==> src/rtl/string_arb_pkg.sv <==
// Shared types and default sizing for the string stream arbiter.
package string_arb_pkg;

  typedef enum logic [1:0] {ARB_IDLE, ARB_STREAM, ARB_FLUSH} arb_state_t;

  localparam int DEF_N_REQ   = 3;
  localparam int DEF_DATA_W  = 8;
  localparam int DEF_MAX_LEN = 64;
  localparam int STAT_W      = 16;

endpackage

==> src/rtl/rr_picker.sv <==
// Combinational round-robin picker: first set request at or after ptr, wrapping.
module rr_picker
  import string_arb_pkg::*;
#(
  parameter int N   = DEF_N_REQ,
  parameter int IDW = 2
) (
  input  logic [N-1:0]   req,
  input  logic [IDW-1:0] ptr,
  output logic           found,
  output logic [IDW-1:0] idx
);

  // Scan N positions starting at ptr; the first hit wins.
  always_comb begin
    int unsigned j;
    found = 1'b0;
    idx   = '0;
    j     = 0;
    for (int unsigned k = 0; k < int'(N); k++) begin
      j = (int'(ptr) + k) % int'(N);
      if (!found && req[j]) begin
        found = 1'b1;
        idx   = IDW'(j);
      end
    end
  end

endmodule

==> src/rtl/string_stream_arbiter.sv <==
// Round-robin arbiter granting whole byte strings from N_REQ sources to one engine.
// Optional per-source completed-string counters: define STR_ARB_STATS_EN.
module string_stream_arbiter
  import string_arb_pkg::*;
#(
  parameter  int N_REQ   = DEF_N_REQ,
  parameter  int DATA_W  = DEF_DATA_W,
  parameter  int MAX_LEN = DEF_MAX_LEN,
  localparam int LEN_W   = $clog2(MAX_LEN + 1),
  localparam int ID_W    = (N_REQ > 1) ? $clog2(N_REQ) : 1
) (
  input  logic                     clk,
  input  logic                     rst_n,
  input  logic [N_REQ-1:0]         req_valid,
  input  logic [N_REQ*DATA_W-1:0]  req_data,
  input  logic [N_REQ-1:0]         req_last,
  output logic [N_REQ-1:0]         req_ready,
  output logic                     eng_valid,
  output logic [DATA_W-1:0]        eng_data,
  output logic                     eng_last,
  output logic [ID_W-1:0]          eng_src,
  input  logic                     eng_ready,
  output logic                     busy,
  output logic                     err_overlen
`ifdef STR_ARB_STATS_EN
  ,
  output logic [N_REQ*STAT_W-1:0]  str_count
`endif
);

  arb_state_t        state, state_nxt;
  logic [ID_W-1:0]   grant;
  logic [ID_W-1:0]   rr_ptr;
  logic [ID_W-1:0]   next_ptr;
  logic [LEN_W-1:0]  cnt;
  logic              pick_found;
  logic [ID_W-1:0]   pick_idx;
  logic              sel_valid;
  logic [DATA_W-1:0] sel_data;
  logic              sel_last;
  logic              at_max;
  logic              hs;
  logic              str_done;

  rr_picker #(.N(N_REQ), .IDW(ID_W)) u_picker (
    .req   (req_valid),
    .ptr   (rr_ptr),
    .found (pick_found),
    .idx   (pick_idx)
  );

  assign sel_valid = req_valid[grant];
  assign sel_data  = req_data[grant*DATA_W +: DATA_W];
  assign sel_last  = req_last[grant];
  assign at_max    = (cnt == LEN_W'(MAX_LEN - 1));
  assign next_ptr  = (grant == ID_W'(N_REQ - 1)) ? '0 : grant + 1'b1;
  assign eng_src   = grant;
  assign busy      = (state != ARB_IDLE);
  // A string completes on its last byte or when it is cut at MAX_LEN.
  assign str_done  = (state == ARB_STREAM) && hs && (sel_last || at_max);

  // Next-state and pass-through of the granted source.
  always_comb begin
    state_nxt = state;
    req_ready = '0;
    eng_valid = 1'b0;
    eng_data  = '0;
    eng_last  = 1'b0;
    hs        = 1'b0;
    case (state)
      ARB_IDLE: begin
        if (pick_found) state_nxt = ARB_STREAM;
      end
      ARB_STREAM: begin
        eng_valid        = sel_valid;
        eng_data         = sel_data;
        eng_last         = sel_last || at_max;
        req_ready[grant] = eng_ready;
        hs               = sel_valid && eng_ready;
        if (hs) begin
          if (sel_last)    state_nxt = ARB_IDLE;
          else if (at_max) state_nxt = ARB_FLUSH;
        end
      end
      ARB_FLUSH: begin
        req_ready[grant] = 1'b1;
        if (sel_valid && sel_last) state_nxt = ARB_IDLE;
      end
      default: state_nxt = ARB_IDLE;
    endcase
  end

  // State, grant, pointer, length counter and truncation pulse.
  always_ff @(posedge clk or negedge rst_n) begin
    if (!rst_n) begin
      state       <= ARB_IDLE;
      grant       <= '0;
      rr_ptr      <= '0;
      cnt         <= '0;
      err_overlen <= 1'b0;
    end else begin
      state       <= state_nxt;
      err_overlen <= 1'b0;
      case (state)
        ARB_IDLE: begin
          cnt <= '0;
          if (pick_found) grant <= pick_idx;
        end
        ARB_STREAM: begin
          if (hs) begin
            if (sel_last) begin
              cnt    <= '0;
              rr_ptr <= next_ptr;
            end else if (at_max) begin
              cnt         <= '0;
              rr_ptr      <= next_ptr;
              err_overlen <= 1'b1;
            end else begin
              cnt <= cnt + 1'b1;
            end
          end
        end
        default: ;
      endcase
    end
  end

`ifdef STR_ARB_STATS_EN
  // Saturating per-source count of completed (including truncated) strings.
  always_ff @(posedge clk or negedge rst_n) begin
    if (!rst_n) begin
      str_count <= '0;
    end else if (str_done && (str_count[grant*STAT_W +: STAT_W] != '1)) begin
      str_count[grant*STAT_W +: STAT_W] <= str_count[grant*STAT_W +: STAT_W] + 1'b1;
    end
  end
`endif

endmodule

==> config.mk <==
export PLATFORM = asap7
export DESIGN_NAME = string_stream_arbiter
export DESIGN_NICKNAME = d
export VERILOG_FILES = /design/src/rtl/string_arb_pkg.sv /design/src/rtl/rr_picker.sv /design/src/rtl/string_stream_arbiter.sv
export SDC_FILE = /design/constraint.sdc
export NUM_CORES = 1
export LEC_CHECK = 0
export BUFFER_PORTS_ARGS = -buffer_cell BUFx2_ASAP7_75t_R
export CORE_ASPECT_RATIO = 1.2
export CORE_UTILIZATION = 40
export CORNER = BC
export CTS_CLUSTER_DIAMETER = 20
export DETAILED_ROUTE_END_ITERATION = 8
export HOLD_SLACK_MARGIN = 5.0
export PLACE_DENSITY_LB_ADDON = 0.1
export SLEW_MARGIN = 20
export SYNTH_ARGS = -nofsm -noshare
export SYNTH_HDL_FRONTEND = slang
export SYNTH_SLANG_ARGS = --single-unit
==> constraint.sdc <==
# times in ps, capacitances in fF
create_clock -name clk -period 195 [get_ports clk]
set_input_delay 19.5 -clock clk [delete_from_list [all_inputs] [get_ports clk]]
set_output_delay 19.5 -clock clk [all_outputs]
set_load 2 [all_outputs]
==> metrics.txt, run 1 <==
synth warn=1; vias=1599; Ports=50; drt drc=0; Die Ht=9.25 um; setup repair after global routing missed its margin=true; post-synth top area share=30.3%; share of layout cells above drive strength 1=50.2%; drt first pass iters=2; Setup Skew=3.36 ps; critical path endpoint category=output pin; nets=247; status=finished, violations left; required time worst endpoint=176 ps; WL final=425 um; CTS tree=done; largest net degree at the start of global routing=17; actual slew at the worst max-slew pin=51.0 ps; period utilization=107%; initial core utilization=41.7%; cells after synthesis=141; number of port buffers=49; Inserted Diodes=0; failing checks=setup timing; Clock Tree Root=BUFx2; Cell Area, Synth=17.5 um2; Avg WL per Cell=1.60 um; 1st-iter DRT viols=31; WHS=11.5 ps; Crit Path Category=flip-flop to output pin; final hold violation count=0; routed vias/inst=6.03; DP HPWL=350 um; antenna viol nets, final=0; Tmin final=208 ps; Worst slew margin=84.1%; Finished Layout Cells=265; post-synthesis async set-or-reset flop share=100%; worst skew pair latency=32 ps; predominant post-synthesis flop cell=DFFASRHQNx1; Mapped Avg Cell Area=0.124 um2; vias in the first global route=1611; Leak Pwr=13.0 nW; worst-path fanout max=12; Area Growth Syn to Fin=39.1%; Reg clk slew, reported paths=21 ps; top post-synthesis cells by area=DFFASRHQNx1, AND2x2, AO21x1; Placement Setup Slack=7.77 ps; placed cell count=254; die span in x=8.04 um; fin. max-slew vios=0; worst vdd ir=5870 uV; Min-Delay Path Class=input pin to asynchronous set/reset pin; Setup Viol. Count Final=14; Final Worst Setup Slack=-13.2 ps; CP arrival=189 ps; H-tree levels=1; most common cell after layout, fill and taps aside=BUFx2; Routability Congestion=0.539; Num Clock Sinks=14; Power Density=36600 nW/um2; most frequent cells in the layout=BUFx2, AND2x2, AO21x1; Unique masters post-synth=31; remaining global-route overflow=0; Inserted Clock Buffers=3; Die ar.=74.4 um2; row cnt=26; Peak Freq=4800 MHz; Global Route Usage Sum=7.01%; Clock Path Buffers=2; register area share after synthesis=30.3%; core region area=42.1 um2; first-pass GRT wire length=684 um; #FFs+latches synth=14; Max-Cap Viols=0; dominant cell type by area after synthesis=DFFASRHQNx1; CP Launch Type=flip-flop
-- layout make-up --
cell class / instances / area, um2
clock buffer: 4 / 0.394
fill: 231 / 17.7
inverter: 16 / 0.816
multi-input combinational: 103 / 10.9
sequential: 14 / 5.31
tap: 52 / 1.52
tie: 14 / 0.612
timing repair buffer: 62 / 4.84
-- registers in the layout, indices dropped and copies added, names as in the netlist --
register / flops
cnt: 7
eng_src: 2
rr_ptr: 2
state: 2
err_overlen: 1
-- synth_stat cells (3+ instances only) --
library cell	number
INVx1	15
OA211x2	4
AOI21x1	3
AO21x1	22
NAND2x1	5
OAI21x1	4
BUFx2	4
AO22x1	10
AND2x2	25
AND3x1	8
DFFASRHQNx1	14
OA21x2	4
-- report_power, final --
part           total (mW)  internal, mW  switching (mW)
registers           0.156         0.125          0.0304
logic               0.656         0.327           0.328
clock network      0.0810        0.0437          0.0372
-- critical path: stages, from the launching register on --
cell,delay (ps)
DFFASRHQNx1,53
BUFx6f,22
AND2x2,17
AO21x1,15
AO22x1,18
AND2x2,14
BUFx2,15
-- per-layer routing --
metal	wire [um]	global-route usage [%]	part of all wire, %
M2	136	12.1	32
M3	211	14.9	50
M4	53	4.32	12
M5	23	2.93	5.4
M6	0	0	0
M7	0	0	0
-- through the flow --
step	instance area [um2]	TNS, ps	power (mW)	util, %
2_1_floorplan	18.1	0	0.645	-
3_3_place_gp	23.2	0	0.766	55.2
3_5_place_dp	23.2	0	0.772	55.2
4_1_cts	24.1	-102	0.874	57.3
5_1_grt	24.4	-188	0.923	58.0
6_report	24.4	-127	0.892	58.0
-- kinds of logic after synthesis --
group | share of synthesized area, %
DFF | 30.3
buffers and inverters | 8.06
AOI/OAI and AO/OA | 34.4
and+or+nand+nor | 27.0
other | 0.249
-- path summary, 6_finish.rpt --
kind | endpoint | cells past startpoint | from | slack [ps]
setup reg to reg | cnt[2]$_DFFE_PN0P_ | 7 | eng_src[0]$_DFFE_PN0P_ | -5
hold / removal | err_overlen$_DFF_PN0_ | 3 | rst_n | 12
hold reg to reg | rr_ptr[1]$_DFFE_PN0P_ | 1 | rr_ptr[1]$_DFFE_PN0P_ | 39
setup / recovery | eng_data[7] | 6 | eng_src[0]$_DFFE_PN0P_ | -13
min in group clk | eng_src[0]$_DFFE_PN0P_ | 4 | req_valid[1] | 14
max in group asynchronous | state[0]$_DFFE_PN0P_ | 3 | rst_n | 171
-- repair_timing --
action                     4_1_cts  5_1_grt
pin swaps                        3        1
setup buffers                    3        2
hold endpoints to repair        14        0
resized for setup                3        4
setup endpoints to repair       10       14
hold buffers                     2        0
Note: power is estimated with default switching activity, not from simulation.
==> inputs of run 2 (changes only) <==
- REMOVE_ABC_BUFFERS: not set -> 1
- SKIP_CTS_REPAIR_TIMING: not set -> 1
==> run 2 against run 1 <==
The run still ends with setup timing unresolved. Worst hold slack improved by 0.28 ps. Register-to-register slack got worse by 5 ps. Fmax decreased by 3.5%. Clock-buffer cell count unchanged. Final cell count decreased by 0.38%. Critical path type unchanged.
==> metrics.txt, run 2 (same netlist as run 1, synthesis figures left out) <==
Reg power frac=17.8% (+0.3 points); internal power=0.499 mW (+0.52%); actual slew at the worst max-slew pin=48.2 ps (-2.79 ps); cell area after layout=24.4 um2 (unchanged); final hold violation count=0 (unchanged); routed vias/inst=5.87 (-2.8%); setup repair after global routing missed its margin=true; R2R depth=6 (-1); Peak Freq=4640 MHz (-3.5%); share of layout cells above drive strength 1=50.5% (+0.24 points); largest net degree at the start of global routing=15 (-2); required time worst endpoint=176 ps (about the same); drt drc=0 (unchanged); Clock Tree Root=BUFx2; worst vdd ir=6060 uV (+3.2%); Final Worst Setup Slack=-20.7 ps (-7.57 ps); worst-path fanout max=6 (-6); Fillers=243 (+5.2%); vias in the first global route=1542 (-4.3%); status=finished, violations left; Die Ht=9.25 um (unchanged); Inserted Clock Buffers=3 (unchanged); vias=1549 (-3.1%); WL final=426 um (+0.24%); Max-Cap Viols=0 (unchanged); FF-to-FF setup slack=-10 ps (-5 ps); register with the most flip-flops=cnt; Die ar.=74.4 um2 (unchanged); R2R Path End=cnt[3]$_DFFE_PN0P_; Area Growth Syn to Fin=39.1% (unchanged); core region area=42.1 um2 (unchanged); row cnt=26 (unchanged); Sw Ratio=44.0% (-0.36 points); 1st-iter DRT viols=13 (-58%); switching power=0.392 mW (-0.94%); Routability Congestion=0.545 (+1.2%); Leak Pwr=12.9 nW (about the same); Min-Delay Path Class=input pin to asynchronous set/reset pin; DP Area=23.2 um2 (-0.25%); most frequent cells in the layout=BUFx2, AND2x2, AO21x1; worst skew pair latency=32 ps (about the same); Setup Skew=3.23 ps (-0.131 ps); CTS tree=done; Num Clock Sinks=14 (unchanged); Crit Path Category=flip-flop to output pin; remaining global-route overflow=0 (unchanged); period utilization=111% (+3.9 points); CP Launch Point=eng_src[0]$_DFFE_PN0P_; Clock Power Share=9.0% (about the same); DP HPWL=347 um (-0.74%); CP Launch Type=flip-flop; Clock Path Buffers=2 (unchanged); Setup TNS=-191 ps (-63.8 ps); logic gate share of total power=73.3% (-0.2 points); Reg-to-Reg Start=eng_src[0]$_DFFE_PN0P_; Power Density=36500 nW/um2 (-0.13%); failing checks=setup timing; max reg flops=7 (unchanged); critical path endpoint category=output pin; Global Route Usage Sum=7.04% (+0.031 points); CP arrival=196 ps (+8 ps); Reg clk slew, reported paths=20 ps (about the same); fin. max-slew vios=0 (unchanged); die span in x=8.04 um (unchanged); number of port buffers=49 (unchanged); first-pass GRT wire length=669 um (-2.2%); most common cell after layout, fill and taps aside=BUFx2; Inserted Diodes=0 (unchanged); drt first pass iters=2 (unchanged); antenna viol nets, final=0 (unchanged); Worst slew margin=84.9% (+0.87 points); initial core utilization=41.7% (unchanged); Ports=50 (unchanged); Avg WL per Cell=1.61 um (+0.61%); Setup Viol. Count Final=14 (unchanged); Tmin final=216 ps (+7.57 ps); nets=246 (-0.40%); H-tree levels=1 (unchanged)
## run 2: cell types whose count changed in the layout (fill, tap and decap cells not counted), sizes merged
cell | before | now
BUF | 66 | 65
## run 2: worst max-delay path by stage
stage | endpoint | slack [ps] | cells past startpoint
final | eng_last | -21 | 6
after global routing | eng_last | -27 | 6
after CTS | eng_last | -24 | 6
after detailed placement | cnt[2]$_DFFE_PN0P_ | 2 | 6
after global placement | cnt[2]$_DFFE_PN0P_ | 5 | 6
after floorplan | cnt[5]$_DFFE_PN0P_ | -32 | 5
## run 2: area by class of cell
cell class                      count  area (um2)  area share [%]
Clock buffer                        4       0.394            1.61
Inverter                           16       0.816            3.35
Multi-Input combinational cell    103        10.9            44.8
Sequential cell                    14        5.31            21.8
Tap cell                           52        1.52            6.22
Tie cell                           14       0.612            2.51
Timing Repair Buffer               61        4.83            19.8
## run 2: metrics by stage
| stage | power [mW] | utilization [%] | std cells | hold slack, ps | setup WS (ps) |
|---|---|---|---|---|---|
| 6_report | 0.891 | 58.0 | 264 | 11.8 | -20.7 |
| 5_1_grt | 0.926 | 58.0 | 264 | 12.9 | -27.4 |
| 4_1_cts | 0.852 | 56.0 | 258 | -10.1 | -24.0 |
| 3_5_place_dp | 0.773 | 55.1 | 254 | 24.2 | 1.62 |
| 3_3_place_gp | 0.768 | 55.1 | 254 | 24.4 | 5.15 |
| 2_1_floorplan | 0.611 | - | 147 | 2.60 | -31.8 |
## run 2: routing by layer
layer	vias up	wire length [um]	global-route usage [%]
M1	623	-	-
M2	797	136	12.3
M3	105	209	15.0
M4	22	54	3.83
M5	2	24	3.33
M6	0	0	0
M7	-	0	0
## run 2: worst max-delay path: stages, from the launching register on
cell and delay [ps]:
DFFASRHQNx1 59, BUFx6f 22, AND2x4 13, AO21x2 20, AOI221x1 20, NOR2x1 12
BUFx3 16
## run 2: power by group through the flow
stage	Combinational [mW]	Sequential, mW	Clock, mW
4_1_cts	0.605	0.167	0.0797
3_3_place_gp	0.599	0.168	0
2_1_floorplan	0.421	0.191	0
3_5_place_dp	0.603	0.170	0
5_1_grt	0.684	0.160	0.0821
6_report	0.653	0.158	0.0799
==> inputs of run 3 (changes only) <==
- CTS_BUF_LIST: not set -> BUFx8_ASAP7_75t_R
==> run 3 against run 2 <==
The run still ends with setup timing unresolved. Routed wire length fell by 0.70%. Non-clock buffer count increased by 1. Sequential cell count did not move. Register-to-register slack barely moved. First-iteration DRC count up 38%. Largest cell class unchanged. Fmax increased by 0.94%. Combinational power decreased by 2%. Critical endpoint unchanged.
==> metrics.txt, run 3 (same netlist as run 1, synthesis figures left out) <==
Reg-to-Reg Start=eng_src[0]$_DFFE_PN0P_; vias=1560 (+0.71%); most frequent cells in the layout=BUFx2, AND2x2, AO21x1; CTS tree=done; CP peak stage delay=56 ps (-3 ps); status=finished, violations left; Area Growth Syn to Fin=40.9%; Tmin final=214 ps (-2.01 ps); Min-Delay Path Class=input pin to asynchronous set/reset pin; Peak Freq=4680 MHz (+0.94%); critical-path cell list=BUFx6f, AND2x4, AO21x2, AOI221x1, NOR2x1, BUFx3; Slowest cell on crit path=DFFASRHQNx1; critical path endpoint=eng_last; largest net degree at the start of global routing=15 (unchanged); H-tree levels=1 (unchanged); worst vdd ir=6110 uV (+0.91%); Reg clk slew, reported paths=10 ps (-10 ps); share of layout cells above drive strength 1=50.7% (+0.23 points); internal power=0.546 mW (+9.5%); first-pass GRT wire length=677 um (+1.2%); Reg area=5.31 um2 (unchanged); switching power=0.392 mW (about the same); Clock Path Buffers=2 (unchanged); final hold violation count=0 (unchanged); max reg flops=7 (unchanged); Avg WL per Cell=1.60 um (-1.1%); number of port buffers=49 (unchanged); Inserted Diodes=0 (unchanged); drt first pass iters=3 (+1); placed cell count=254 (unchanged); drt drc=0 (unchanged); R2R Path End=cnt[3]$_DFFE_PN0P_; worst-path fanout max=6 (unchanged); CP arrival=194 ps (-2 ps); logic gate share of total power=68.1% (-5.2 points); antenna viol nets, final=0 (unchanged); CP Launch Type=flip-flop; Die Ht=9.25 um (unchanged); Finished Layout Cells=265 (+0.38%); Die ar.=74.4 um2 (unchanged); Final Worst Setup Slack=-18.7 ps (+2.01 ps); die span in x=8.04 um (unchanged); failing checks=setup timing; Crit Path Category=flip-flop to output pin; period utilization=110% (-1.0 points); R2R depth=6 (unchanged); Reg power frac=18.1% (+0.3 points); setup repair after global routing missed its margin=true; FF-to-FF setup slack=-9 ps (about the same); vias in the first global route=1547 (+0.32%); Inserted Clock Buffers=3 (unchanged); DP HPWL=347 um (unchanged); WHS=6.78 ps (-5.02 ps); Max-Cap Viols=0 (unchanged); fin. max-slew vios=0 (unchanged); 1st-iter DRT viols=18 (+5); Clock Tree Root=BUFx8; Global Route Usage Sum=7.10% (+0.058 points); core region area=42.1 um2 (unchanged); Num Clock Sinks=14 (unchanged); Sw Ratio=41.8% (-2.2 points); Clock Power Share=13.8% (+4.8 points); routed vias/inst=5.89 (+0.33%); Setup Viol. Count Final=14 (unchanged); worst skew pair latency=33 ps (about the same); Setup Skew=1.82 ps (-1.41 ps); Worst slew margin=81.7% (-3.2 points); WL final=423 um (-0.70%); actual slew at the worst max-slew pin=58.5 ps (+10.3 ps); multi-input logic area=10.9 um2 (unchanged); Routability Congestion=0.545 (unchanged); register with the most flip-flops=cnt; initial core utilization=41.7% (unchanged); critical path endpoint category=output pin; CP Launch Point=eng_src[0]$_DFFE_PN0P_; most common cell after layout, fill and taps aside=BUFx2; Leak Pwr=13.3 nW (+2.3%); remaining global-route overflow=0 (unchanged); post-layout util=58.7% (+0.76 points); required time worst endpoint=176 ps (about the same); Power Density=38000 nW/um2 (+4.0%); Ports=50 (unchanged); nets=247 (+0.41%); Fillers=238 (-2.1%); row cnt=26 (unchanged)
-- run 3: cell count changes in the layout (fill, tap and decap cells not counted), sizes merged --
cell and delta:
BUF +1
-- run 3: area by class of cell --
cell class                      instances  share of cell area, %
Tie cell                               14                   2.48
Clock buffer                            4                   2.83
Sequential cell                        14                   21.5
Tap cell                               52                   6.14
Inverter                               16                   3.30
Multi-Input combinational cell        103                   44.2
Timing Repair Buffer                   62                   19.6
-- run 3: worst min-delay path by stage --
stage | from | endpoint | cells past startpoint
2_1_floorplan | rst_n | cnt[0]$_DFFE_PN0P_ | 0
3_3_place_gp | rst_n | err_overlen$_DFF_PN0_ | 1
3_5_place_dp | rst_n | err_overlen$_DFF_PN0_ | 1
4_1_cts | rst_n | err_overlen$_DFF_PN0_ | 1
5_1_grt | rst_n | cnt[1]$_DFFE_PN0P_ | 3
6_report | rst_n | cnt[4]$_DFFE_PN0P_ | 3
-- run 3: critical path: cells and delay by family, from the launching register on --
family,cells,cell delay (ps)
AOI/OAI and AO/OA,2,40
DFF,1,56
and+or+nand+nor,2,25
buffers and inverters,2,38
-- run 3: layer usage --
layer  wire, um  global-route usage, %  vias up
M2          135                   12.5      811
M7            0                      0        -
M1            -                      -      625
M6            0                      0        0
M4           51                   3.83       22
M5           21                   3.16        2
M3          215                   15.2      100
-- run 3: stage by stage --
stage               power [mW]  cell area [um2]  setup TNS [ps]  setup WS (ps)
global route             0.976             24.7            -231          -25.1
detailed placement       0.773             23.2               0           1.62
finish                   0.939             24.7            -170          -18.7
CTS                      0.904             23.9            -169          -22.2
global placement         0.768             23.2               0           5.15
floorplan                0.611             17.5            -271          -31.8
-- run 3: power groups by stage --
stage / registers, mW / logic (mW) / clock network (mW)
floorplan: 0.191 / 0.421 / 0
global placement: 0.168 / 0.599 / 0
detailed placement: 0.170 / 0.603 / 0
CTS: 0.168 / 0.606 / 0.130
global route: 0.172 / 0.670 / 0.134
finish: 0.170 / 0.639 / 0.130
